==> config.mk <==
export PLATFORM = ihp-sg13g2
export DESIGN_NAME = dmem_arbiter
export DESIGN_NICKNAME = d
export VERILOG_FILES = /design/src/rtl/dmem_arbiter.sv
export SDC_FILE = /design/constraint.sdc
export NUM_CORES = 1
export LEC_CHECK = 0
export BUFFER_PORTS_ARGS = -buffer_cell sg13g2_buf_2
export CAP_MARGIN = 15
export CELL_PAD_IN_SITES_DETAIL_PLACEMENT = 0
export CELL_PAD_IN_SITES_GLOBAL_PLACEMENT = 2
export CORE_MARGIN = 18
export CORE_UTILIZATION = 16
export DETAILED_ROUTE_END_ITERATION = 8
export PLACE_DENSITY_LB_ADDON = 0.3
export SLEW_MARGIN = 20
export SYNTH_ARGS = -nofsm -noshare
export SYNTH_HDL_FRONTEND = slang
export SYNTH_SLANG_ARGS = --single-unit
==> constraint.sdc <==
create_clock -name clk0 -period 0.8 [get_ports clk0]
set_input_delay 0.04 -clock clk0 [delete_from_list [all_inputs] [get_ports clk0]]
set_output_delay 0.04 -clock clk0 [all_outputs]
set_load 0.05 [all_outputs]
==> src/rtl/dmem_arbiter.sv <==
// Shares the single-port data memory between the core load/store path and the host port.
// Host wins after HOST_MAX_WAIT denied cycles; host_lock freezes core traffic (HOLD state, shown on `locked`).
module dmem_arbiter #(
  parameter int ADDR_W        = 6,
  parameter int DATA_W        = 16,
  parameter int HOST_MAX_WAIT = 4
) (
  input  logic              clk0,
  input  logic              reset,
  input  logic              core_req,
  input  logic              core_we,
  input  logic [ADDR_W-1:0] core_addr,
  input  logic [DATA_W-1:0] core_wdata,
  output logic              core_gnt,
  output logic              core_stall,
  output logic              core_rvalid,
  output logic [DATA_W-1:0] core_rdata,
  input  logic              host_req,
  input  logic              host_we,
  input  logic [ADDR_W-1:0] host_addr,
  input  logic [DATA_W-1:0] host_wdata,
  input  logic              host_lock,
  output logic              host_gnt,
  output logic              host_rvalid,
  output logic [DATA_W-1:0] host_rdata,
  output logic              locked,
  output logic              mem_csb0,
  output logic              mem_web0,
  output logic [ADDR_W-1:0] mem_addr0,
  output logic [DATA_W-1:0] mem_din0,
  input  logic [DATA_W-1:0] mem_dout0
);

  localparam logic [0:0] ST_RUN  = 1'b0;
  localparam logic [0:0] ST_HOLD = 1'b1;
  localparam logic [3:0] MAX_WAIT = 4'(HOST_MAX_WAIT);

  logic [0:0] state_q, state_d;
  logic [3:0] wait_cnt_q, wait_cnt_d;
  logic       rd_core_q, rd_core_d;
  logic       rd_host_q, rd_host_d;

  always_comb begin
    core_gnt = 1'b0;
    host_gnt = 1'b0;
    if (!reset) begin
      if (state_q == ST_HOLD) begin
        host_gnt = host_req;
      end else if (core_req && host_req) begin
        host_gnt = (wait_cnt_q == MAX_WAIT);
        core_gnt = (wait_cnt_q != MAX_WAIT);
      end else begin
        core_gnt = core_req;
        host_gnt = host_req;
      end
    end
  end

  assign core_stall = core_req && !core_gnt && !reset;
  assign locked     = (state_q == ST_HOLD);

  always_comb begin
    mem_csb0  = 1'b1;
    mem_web0  = 1'b1;
    mem_addr0 = '0;
    mem_din0  = '0;
    if (host_gnt) begin
      mem_csb0  = 1'b0;
      mem_web0  = ~host_we;
      mem_addr0 = host_addr;
      mem_din0  = host_wdata;
    end else if (core_gnt) begin
      mem_csb0  = 1'b0;
      mem_web0  = ~core_we;
      mem_addr0 = core_addr;
      mem_din0  = core_wdata;
    end
  end

  always_comb begin
    state_d = host_lock ? ST_HOLD : ST_RUN;
    if (!host_req || host_gnt) begin
      wait_cnt_d = 4'd0;
    end else if (wait_cnt_q >= MAX_WAIT) begin
      wait_cnt_d = MAX_WAIT;
    end else begin
      wait_cnt_d = wait_cnt_q + 4'd1;
    end
    rd_core_d = core_gnt && !core_we;
    rd_host_d = host_gnt && !host_we;
  end

  always_ff @(posedge clk0) begin
    if (reset) begin
      state_q    <= ST_RUN;
      wait_cnt_q <= 4'd0;
      rd_core_q  <= 1'b0;
      rd_host_q  <= 1'b0;
    end else begin
      state_q    <= state_d;
      wait_cnt_q <= wait_cnt_d;
      rd_core_q  <= rd_core_d;
      rd_host_q  <= rd_host_d;
    end
  end

  // Reset kills a read issued the cycle before, even though its owner tag is still set.
  assign core_rvalid = rd_core_q && !reset;
  assign host_rvalid = rd_host_q && !reset;
  assign core_rdata  = core_rvalid ? mem_dout0 : '0;
  assign host_rdata  = host_rvalid ? mem_dout0 : '0;

endmodule
==> metrics.md, run 1 <==
| Metric | Value |
|---|---|
| Worst Path Required | 760 ps |
| Fraction of layout cells with a size suffix above 1 | 0.638 |
| Max H-tree Level | 1 |
| Die ar. | 0.0207 mm2 |
| Die Wd | 144 um |
| Number of DRC violations after detailed-routing iteration 0 | 71 |
| Max-cap check violation count | 0 |
| Post-synthesis instance area | 0.00187 mm2 |
| Grt Metal4 use | 0 |
| Leading cell types in the layout, fill and taps excluded | sg13g2_buf_2 (81), sg13g2_buf_8 (71), sg13g2_nand3_1 (47), sg13g2_and2_1 (25), sg13g2_a21oi_2 (24) |
| Sequential element share of the synthesized area | 0.184 |
| Starting utilization of the core area | 0.164 |
| Critical path fanouts, max | 8 |
| Post-detail-place hpwl | 7120 um |
| Worst skew pair latency | 160 ps |
| Maximum number of pins on one net before global-route repair | 9 |
| Wire length of the first global-routing pass | 12600 um |
| Final hold violations | 0 |
| Overall Global Routing Usage | 0.0545 |
| Post-synthesis to final-layout area growth | 144% |
| Type of element capturing the critical path | output port |
| Relative slew margins | 0.893 |
| Worst Hold Path Cells | 2 |
| Most congested layer reported by global routing | Metal2 |
| Number of max-fanout violations in the final report | 0 |
| Count of different cell masters after synthesis | 26 |
| RSZ-0062 raised after global routing | yes |
| Count of antenna-violating nets left after detailed routing | 0 |
| Post-route clock skew | 1.61 ps |
| Number of cells traversed by the worst register-to-register path | 6 |
| Syn Area/Cell | 12.0 um2 |
| # DRC | 0 |
| Number of global-route vias before repair | 1708 |
| Final period utilization | 1.46 |
| Total congestion overflow after global routing | 0 |
| GRT Metal2 Usage | 0.133 |
| Path category of the worst min-delay check | input port to register |
| Fmax | 856 MHz |
| Post-detailed-route via-to-cell ratio | 4.98 |
| Row cnt | 28 |
| Number of failing setup endpoints in the final timing report | 61 |
| TritonCTS clock tree | built |
| Lkg Pwr | 488 nW |
| Tapcell Cnt | 0 |
| Number of search-and-repair iterations in the first detailed-routing pass | 4 |
| Final worst setup slack | -368 ps |
| Total instance count after detailed placement | 311 |
| Tmin final | 1170 ps |
| Slew at the pin with the worst max-slew slack | 268 ps |
| RePlAce Congestion | 0.554 |
| Grt Metal3 use | 0.0898 |
| Vias | 1622 |
| Register clock-pin slew on the reported worst setup and hold paths | 30 ps |
| Failing checks | negative setup slack |
| CTS root buffer | sg13g2_buf_4 |
| Antenna violations before repair | 0 |
| Overall power after layout | 0.00153 W |
| Die height | 144 um |
| Final max-slew violation count | 0 |
| Run status | complete, but fails checks |
| Count of nets after finishing | 394 |
| TritonCTS Buffers | 3 |
| Pwr per Cell Area | 335 mW/mm2 |
| Number of warning messages in the yosys log | 1 |
| Fill cell total of the finished layout | 723 |
| Synthesized flop and latch total | 7 |
| Clock Path Buffers | 2 |
| Antenna cell count | 0 |
| Final wirelength | 8970 um |
| Routed WL per cell | 27.5 um |
| Critical path type | register to output port |
| Port Buf Inserts | 128 |
| Placeable core region | 0.0114 mm2 |
| Peak supply drop | 10400 uV |
| Number of clock sinks | 7 |
| Most common library cell in the layout ignoring fill and taps | sg13g2_buf_2 |
| Cell count after synthesis | 155 |
| Ports placed on the boundary | 129 |
| Crit path DAT | 1130 ps |
| Filler-free cell count of the finished design | 326 |
| Startpoint types | register |
stage by stage:
stage                     setup TNS, ps  utilization  cell area, um2  hold WS (ps)  setup WS, ps
after global placement            -5070        0.289            3290           177          -205
after global routing             -14890        0.400            4550          5.53          -461
after CTS                        -10520        0.389            4430          6.61          -361
after floorplan                   -4020            -            2050          96.0          -174
final                            -10930        0.400            4550          6.00          -368
after detailed placement          -5470        0.290            3300           177          -216
cells in the mapped netlist, drive strengths merged:
library cell	n	area [um2]
a21o	2	25.4
a21oi	24	218
and2	32	290
buf	17	318
dfrbpq	7	343
inv	4	21.8
nand2	3	25.4
nand2b	1	14.5
nand3	47	426
nor2	2	14.5
nor2b	4	43.5
nor3	2	25.4
nor4	2	21.8
o21ai	3	27.2
or2	1	9.07
or3	1	12.7
tiehi	1	7.26
tielo	1	7.26
xnor2	1	14.5
metal layers:
layer | part of all wire | wire [um]
Metal4 | 0.0056 | 50
Metal2 | 0.51 | 4620
Metal5 | 0 | 0
Metal3 | 0.48 | 4300
critical path, stage by stage (launching register included):
cell and delay [ps]:
sg13g2_dfrbpq_1 180, sg13g2_or2_1 90, sg13g2_buf_1 70, sg13g2_or3_1 110, sg13g2_buf_4 130, sg13g2_buf_8 80, sg13g2_nand3_1 100, sg13g2_a21oi_2 100
sg13g2_buf_8 110
worst paths after layout:
path,from,to,slack [ps]
max,wait_cnt_q[1]$_SDFF_PP0_,mem_din0[6],-370
min,host_we,rd_host_q$_SDFF_PP0_,6
max reg2reg,wait_cnt_q[1]$_SDFF_PP0_,rd_host_q$_SDFF_PP0_,-140
min reg2reg,wait_cnt_q[0]$_SDFF_PP0_,wait_cnt_q[0]$_SDFF_PP0_,370
sequential cells by signal (all words and copies together), names as in the netlist:
name        cells
rd_core_q       1
locked          1
wait_cnt_q      4
rd_host_q       1
cells by family after synthesis:
| logic type | synth area share |
|---|---|
| AOI/OAI and AO/OA | 0.145 |
| xor gates and xnor gates | 0.00778 |
| buffers and inverters | 0.182 |
| DFF | 0.184 |
| other | 0.00778 |
| and+or+nand+nor | 0.474 |
where the power goes:
part           internal (W)  total, W  switching (W)
clock              0.000141  0.000224      0.0000833
sequential         0.000485  0.000487     0.00000264
combinational      0.000409  0.000814       0.000406
total               0.00103   0.00153       0.000492
final cells by class:
cell class,instances,area (um2),share of cell area
multi-input cells,125,1360,0.298
inverters,4,21.8,0.00479
tie cells,8,58.1,0.0128
clock buffers,3,43.5,0.00957
flip-flops and latches,7,345,0.0758
repair buffers,178,2720,0.598
clock inverters,1,5.44,0.00120
what timing repair did:
action / in CTS / in global routing
hold buffers: 0 / 0
pin swaps: 40 / 15
endpoints found under the setup margin: 66 / 66
setup buffers: 5 / 8
hold endpoints to repair: 0 / 0
gates resized for setup: 139 / 19
(Power assumes the default switching activity.)
==> run 2, diff against run 1 <==
--- a/config.mk
+++ b/config.mk
@@ -13,6 +13,7 @@
 export CORE_UTILIZATION = 16
 export DETAILED_ROUTE_END_ITERATION = 8
 export PLACE_DENSITY_LB_ADDON = 0.3
+export SKIP_CTS_REPAIR_TIMING = 1
 export SLEW_MARGIN = 20
 export SYNTH_ARGS = -nofsm -noshare
 export SYNTH_HDL_FRONTEND = slang
==> constraint.sdc (replaced) <==
create_clock -name clk0 -period 0.8 [get_ports clk0]
set_input_delay 0.12 -clock clk0 [delete_from_list [all_inputs] [get_ports clk0]]
set_output_delay 0.12 -clock clk0 [all_outputs]
set_load 0.05 [all_outputs]
==> run 2 against run 1 <==
Effect of this change:
- the flow still finishes with violations (negative setup slack)
- clock skew grew 2.1 ps
- die area did not move
- wire length increased by 1.2%
- register-to-register slack worse by 40 ps
- largest cell class unchanged
- combinational power shrank 2.7%
- clock power grew 4%
- via count fell by 3.3%
- utilization is 0.77 points lower
- worst hold slack better by 83 ps
- first-iteration DRC count decreased by 20%
- cell area is 1.9% lower
==> metrics.md, run 2 (same netlist as run 1, synthesis figures left out) <==
| Metric | Value |
|---|---|
| Ports placed on the boundary | 129 (unchanged) |
| Number of failing setup endpoints in the final timing report | 64 (+4.9%) |
| Overall Global Routing Usage | 0.0491 (-0.00540) |
| Number of cells traversed by the worst register-to-register path | 7 (+1) |
| Starting utilization of the core area | 0.164 (unchanged) |
| Worst Path Required | 680 ps (-80 ps) |
| Start point of the worst min-delay path | core_we |
| RSZ-0062 raised after global routing | yes |
| Routed wire length on Metal4 | 100 um (+100%) |
| Failing checks | negative setup slack |
| Number of DRC violations after detailed-routing iteration 0 | 57 (-20%) |
| TritonCTS Buffers | 3 (unchanged) |
| Relative slew margins | 0.934 (+0.0411) |
| Critical path fanouts, max | 8 (unchanged) |
| Tapcell Cnt | 0 (unchanged) |
| Fmax | 803 MHz (-6.2%) |
| Register cell area after layout | 347 um2 (+0.53%) |
| Metal3 WL post-DR | 4490 um (+4.4%) |
| Final non-filler cell area | 0.00446 mm2 (-1.9%) |
| Max-cap check violation count | 0 (unchanged) |
| Lkg Pwr | 492 nW (+0.85%) |
| Capture instance of the worst register-to-register path | rd_host_q$_SDFF_PP0_ |
| Overall power after layout | 0.00151 W (-0.95%) |
| Internal power component | 0.00102 W (-1.6%) |
| Register with the highest flop count | wait_cnt_q |
| Leading cell types in the layout, fill and taps excluded | sg13g2_buf_2 (80), sg13g2_buf_8 (70), sg13g2_nand3_1 (47), sg13g2_a21oi_2 (24), sg13g2_buf_1 (20) |
| Crit-path leading delay family | buffers and inverters |
| Final wirelength | 9070 um (+1.2%) |
| Startpoint types | register |
| # DRC | 0 (unchanged) |
| Routed WL per cell | 28.0 um (+1.8%) |
| Minimum hold slack | 88.9 ps (+82.9 ps) |
| Clock Path Buffers | 2 (unchanged) |
| Path category of the worst min-delay check | input port to register |
| RePlAce Congestion | 0.575 (+3.8%) |
| Critical path type | register to output port |
| Maximum number of pins on one net before global-route repair | 9 (unchanged) |
| Worst Hold Path Cells | 2 (unchanged) |
| Final core area utilization | 0.392 (-0.00765) |
| R2R Setup Slk | -180 ps (-40 ps) |
| Row cnt | 28 (unchanged) |
| Port Buf Inserts | 128 (unchanged) |
| Area of combinational cells with multiple inputs | 0.00138 mm2 (+1.5%) |
| Crit path DAT | 1130 ps (about the same) |
| Peak supply drop | 11100 uV (+6.0%) |
| Vias | 1569 (-3.3%) |
| Most common library cell in the layout ignoring fill and taps | sg13g2_buf_2 |
| Wire length of the first global-routing pass | 11100 um (-12%) |
| Die ar. | 0.0207 mm2 (unchanged) |
| Count of antenna-violating nets left after detailed routing | 0 (unchanged) |
| Worst skew pair latency | 160 ps (about the same) |
| Post-synthesis to final-layout area growth | 139% |
| Endpoint of the worst hold path | rd_core_q$_SDFF_PP0_ |
| Tmin final | 1250 ps (+77.4 ps) |
| Final period utilization | 1.56 (+0.0967) |
| TritonCTS clock tree | built |
| Series of cell instances along the critical path | or2_1 -> o21ai_1 -> buf_8 -> buf_8 -> nand3_1 -> a21oi_2 -> buf_8 |
| Total congestion overflow after global routing | 0 (unchanged) |
| Final max-slew violation count | 0 (unchanged) |
| Cell repeated most along the worst path | sg13g2_buf_8 |
| DP Area | 0.00337 mm2 (+2.1%) |
| Placeable core region | 0.0114 mm2 (unchanged) |
| Die Wd | 144 um (unchanged) |
| Switching share of power | 0.327 (+0.00471) |
| Post-detail-place hpwl | 7190 um (+0.94%) |
| Type of element capturing the critical path | output port |
| Worst r2r src | wait_cnt_q[3]$_SDFF_PP0_ |
| Pwr per Cell Area | 339 mW/mm2 (+0.98%) |
| Part of the total power dissipated in the clock network | 0.153 (+0.006) |
| Number of max-fanout violations in the final report | 0 (unchanged) |
| Max H-tree Level | 1 (unchanged) |
| Final hold violations | 0 (unchanged) |
| Fraction of layout cells with a size suffix above 1 | 0.667 (+0.0286) |
| Largest register FFs | 4 (unchanged) |
| Fill cell total of the finished layout | 733 (+1.4%) |
| Post-route clock skew | 3.66 ps (+2.05 ps) |
| Number of global-route vias before repair | 1662 (-2.7%) |
| Number of search-and-repair iterations in the first detailed-routing pass | 4 (unchanged) |
| Slowest Stage Delay on Critical Path | 180 ps (about the same) |
| Run status | complete, but fails checks |
| Count of nets after finishing | 392 (-0.51%) |
| Antenna violations before repair | 0 (unchanged) |
| Net load switching power | 0.000494 W (+0.49%) |
| Routed length on Metal2 | 4480 um (-3.0%) |
| Number of clock sinks | 7 (unchanged) |
| Critical-path top delay cell | sg13g2_dfrbpq_1 |
| Number of buffers and inverters on the critical path | 3 (-1) |
| Die height | 144 um (unchanged) |
| Post-detailed-route via-to-cell ratio | 4.84 (-2.7%) |
| Proportion of power drawn by flip-flops and latches | 0.322 (+0.003) |
| Final worst setup slack | -445 ps (-77.4 ps) |
| Register clock-pin slew on the reported worst setup and hold paths | 40 ps (about the same) |
| CTS root buffer | sg13g2_buf_4 |
| Antenna cell count | 0 (unchanged) |
| Combinational share of power | 0.524 (-0.010) |
| Slew at the pin with the worst max-slew slack | 165 ps (-103 ps) |
-- run 2: final cells by class --
type / instances / share of cell area
clock buffer: 3 / 0.00976
timing repair buffer: 176 / 0.585
clock inverter: 1 / 0.00122
multi-input combinational: 125 / 0.309
tie: 8 / 0.0130
inverter: 4 / 0.00488
sequential: 7 / 0.0777
-- run 2: power groups by stage --
| stage | clock network [W] | registers, W | logic (W) |
|---|---|---|---|
| 2_1_floorplan | 0 | 0.000497 | 0.000378 |
| 3_3_place_gp | 0 | 0.000491 | 0.000622 |
| 3_5_place_dp | 0 | 0.000492 | 0.000619 |
| 4_1_cts | 0.000241 | 0.000487 | 0.000621 |
| 5_1_grt | 0.000262 | 0.000487 | 0.000843 |
| 6_report | 0.000232 | 0.000487 | 0.000792 |
-- run 2: per-layer routing --
layer,share of wire,vias up,track usage
Metal1,-,866,-
Metal2,0.49,675,0.0990
Metal3,0.49,28,0.0970
Metal4,0.011,0,0
Metal5,0,-,0
-- run 2: worst max-delay path by stage --
stage,start,to,slack (ps),depth (start not counted)
after CTS,wait_cnt_q[3]$_SDFF_PP0_,mem_din0[14],-490,7
after global routing,wait_cnt_q[3]$_SDFF_PP0_,mem_addr0[1],-540,7
after detailed placement,wait_cnt_q[3]$_SDFF_PP0_,mem_din0[14],-300,7
after global placement,wait_cnt_q[1]$_SDFF_PP0_,mem_din0[10],-280,7
final,wait_cnt_q[3]$_SDFF_PP0_,mem_din0[5],-450,7
after floorplan,locked$_SDFF_PP0_,mem_addr0[1],-250,7
-- run 2: metrics by stage --
stage | setup WS (ps) | TNS [ps] | cells
2_1_floorplan | -254 | -6180 | 161
3_3_place_gp | -283 | -7710 | 315
3_5_place_dp | -305 | -8170 | 315
4_1_cts | -493 | -18050 | 319
5_1_grt | -543 | -19730 | 324
6_report | -445 | -15070 | 324
==> run 3, diff against run 2 <==
--- a/config.mk
+++ b/config.mk
@@ -12,6 +12,7 @@
 export CORE_MARGIN = 18
 export CORE_UTILIZATION = 16
 export DETAILED_ROUTE_END_ITERATION = 8
+export MAX_ROUTING_LAYER = Metal4
 export PLACE_DENSITY_LB_ADDON = 0.3
 export SKIP_CTS_REPAIR_TIMING = 1
 export SLEW_MARGIN = 20
==> run 3 against run 2 <==
Effect of this change:
- the flow still finishes with violations (negative setup slack)
- worst hold slack lost 2.5 ps
- via count shrank 0.45%
- worst setup slack lost 3.6 ps
- cell area is the same
- sequential power is essentially flat
- critical path depth is the same
- power is essentially flat
- maximum frequency shrank 0.29%
- global-route usage grew 1.9 points
- critical endpoint unchanged
==> metrics.md, run 3 (same netlist as run 1, synthesis figures left out) <==
| Metric | Value |
|---|---|
| Count of antenna-violating nets left after detailed routing | 0 (unchanged) |
| CTS root buffer | sg13g2_buf_4 |
| Clock Path Buffers | 2 (unchanged) |
| Register with the highest flop count | wait_cnt_q |
| Wire length of the first global-routing pass | 11100 um (about the same) |
| Lkg Pwr | 492 nW (unchanged) |
| Tapcell Cnt | 0 (unchanged) |
| Number of global-route vias before repair | 1669 (+0.42%) |
| Final worst setup slack | -449 ps (-3.62 ps) |
| Largest register FFs | 4 (unchanged) |
| Crit path DAT | 1130 ps (about the same) |
| Startpoint types | register |
| Starting utilization of the core area | 0.164 (unchanged) |
| Worst skew pair latency | 160 ps (about the same) |
| Final max-slew violation count | 0 (unchanged) |
| Switching share of power | 0.327 (about the same) |
| Relative slew margins | 0.934 (about the same) |
| Total congestion overflow after global routing | 0 (unchanged) |
| Number of failing setup endpoints in the final timing report | 64 (unchanged) |
| Type of element capturing the critical path | output port |
| Most common library cell in the layout ignoring fill and taps | sg13g2_buf_2 |
| Fill cell total of the finished layout | 733 (unchanged) |
| Setup WS pre-CTS | -305 ps (unchanged) |
| Pwr per Cell Area | 339 mW/mm2 (about the same) |
| Ports placed on the boundary | 129 (unchanged) |
| Internal power component | 0.00102 W (about the same) |
| Filler-free cell count of the finished design | 324 (unchanged) |
| Minimum hold slack | 86.4 ps (-2.47 ps) |
| Vias | 1562 (-0.45%) |
| Path category of the worst min-delay check | input port to register |
| Area of combinational cells with multiple inputs | 0.00138 mm2 (unchanged) |
| Final wirelength | 9090 um (+0.24%) |
| Die height | 144 um (unchanged) |
| TritonCTS Buffers | 3 (unchanged) |
| Number of max-fanout violations in the final report | 0 (unchanged) |
| Post-detailed-route via-to-cell ratio | 4.82 (-0.45%) |
| Number of search-and-repair iterations in the first detailed-routing pass | 4 (unchanged) |
| Leading cell types in the layout, fill and taps excluded | sg13g2_buf_2 (80), sg13g2_buf_8 (70), sg13g2_nand3_1 (47), sg13g2_a21oi_2 (24), sg13g2_buf_1 (20) |
| Overall Global Routing Usage | 0.0682 (+0.0191) |
| Post-synthesis to final-layout area growth | 139% (unchanged) |
| Antenna violations before repair | 0 (unchanged) |
| Critical path type | register to output port |
| Antenna cell count | 0 (unchanged) |
| Max H-tree Level | 1 (unchanged) |
| # DRC | 0 (unchanged) |
| RePlAce Congestion | 0.722 (+25%) |
| Part of the total power dissipated in the clock network | 0.153 (about the same) |
| RSZ-0062 raised after global routing | yes |
| Peak supply drop | 11100 uV (+0.24%) |
| Maximum number of pins on one net before global-route repair | 9 (unchanged) |
| Total instance count after detailed placement | 315 (unchanged) |
| Fmax | 801 MHz (-0.29%) |
| Die ar. | 0.0207 mm2 (unchanged) |
| Metal3 WL post-DR | 4510 um (+0.36%) |
| Port Buf Inserts | 128 (unchanged) |
| Proportion of power drawn by flip-flops and latches | 0.322 (about the same) |
| Critical path fanouts, max | 8 (unchanged) |
| TritonCTS clock tree | built |
| Register cell area after layout | 347 um2 (unchanged) |
| Placeable core region | 0.0114 mm2 (unchanged) |
| Post-route clock skew | 2.97 ps (-0.692 ps) |
| Row cnt | 28 (unchanged) |
| Post-detail-place hpwl | 7190 um (unchanged) |
| Count of nets after finishing | 392 (unchanged) |
| Post-Route Setup TNS | -15220 ps (-151 ps) |
| Number of DRC violations after detailed-routing iteration 0 | 58 (+1.8%) |
| Tmin final | 1250 ps (+3.62 ps) |
| Failing checks | negative setup slack |
| Final period utilization | 1.56 (+0.00452) |
| Slew at the pin with the worst max-slew slack | 167 ps (+2.07 ps) |
| Final hold violations | 0 (unchanged) |
| Number of clock sinks | 7 (unchanged) |
| Combinational share of power | 0.525 (about the same) |
| Overall power after layout | 0.00151 W (about the same) |
| Register clock-pin slew on the reported worst setup and hold paths | 40 ps (about the same) |
| Worst Path Required | 680 ps (about the same) |
| Routed length on Metal2 | 4550 um (+1.6%) |
| Max-cap check violation count | 0 (unchanged) |
| Die Wd | 144 um (unchanged) |
| Run status | complete, but fails checks |
| Net load switching power | 0.000495 W (about the same) |
| Fraction of layout cells with a size suffix above 1 | 0.667 (unchanged) |
| Routed wire length on Metal4 | 34 um (-66%) |
| Routed WL per cell | 28.1 um (+0.24%) |
run 3: cell counts in the layout (fill, tap and decap cells not counted):
No cell type changed its count.
run 3: per-layer routing:
metal | part of all wire | global-route usage | up-vias
Metal1 | - | - | 866
Metal2 | 0.50 | 0.0990 | 681
Metal3 | 0.50 | 0.0970 | 15
Metal4 | 0.0037 | 0 | 0
Metal5 | 0 | - | -
run 3: area by class of cell:
type,count,area share
clock inverter,1,0.00122
sequential,7,0.0777
multi-input combinational,125,0.309
inverter,4,0.00488
tie,8,0.0130
timing repair buffer,176,0.585
clock buffer,3,0.00976
run 3: path summary, 6_finish.rpt:
kind         depth (start not counted)                      from  slack, ps                  endpoint
max                                  7  wait_cnt_q[3]$_SDFF_PP0_       -450               mem_din0[5]
min                                  2                   core_we         90      rd_core_q$_SDFF_PP0_
max reg2reg                          7  wait_cnt_q[3]$_SDFF_PP0_       -180      rd_host_q$_SDFF_PP0_
min reg2reg                          2  wait_cnt_q[0]$_SDFF_PP0_        380  wait_cnt_q[0]$_SDFF_PP0_
run 3: stage by stage:
stage               utilization  area [um2]
floorplan                     -        2090
finish                    0.392        4460
CTS                       0.300        3420
global route              0.392        4460
detailed placement        0.296        3370
global placement          0.296        3370
run 3: worst max-delay path: stages, from the launching register on:
cell and delay (ps):
sg13g2_dfrbpq_1 180, sg13g2_or2_1 120, sg13g2_o21ai_1 160, sg13g2_buf_8 130, sg13g2_buf_8 80, sg13g2_nand3_1 80, sg13g2_a21oi_2 110, sg13g2_buf_8 110
run 3: power by group through the flow:
stage	sequential [W]	combinational, W	clock, W
floorplan	0.000497	0.000378	0
finish	0.000487	0.000793	0.000232
global placement	0.000491	0.000622	0
global route	0.000487	0.000843	0.000262
detailed placement	0.000492	0.000619	0
CTS	0.000487	0.000621	0.000241
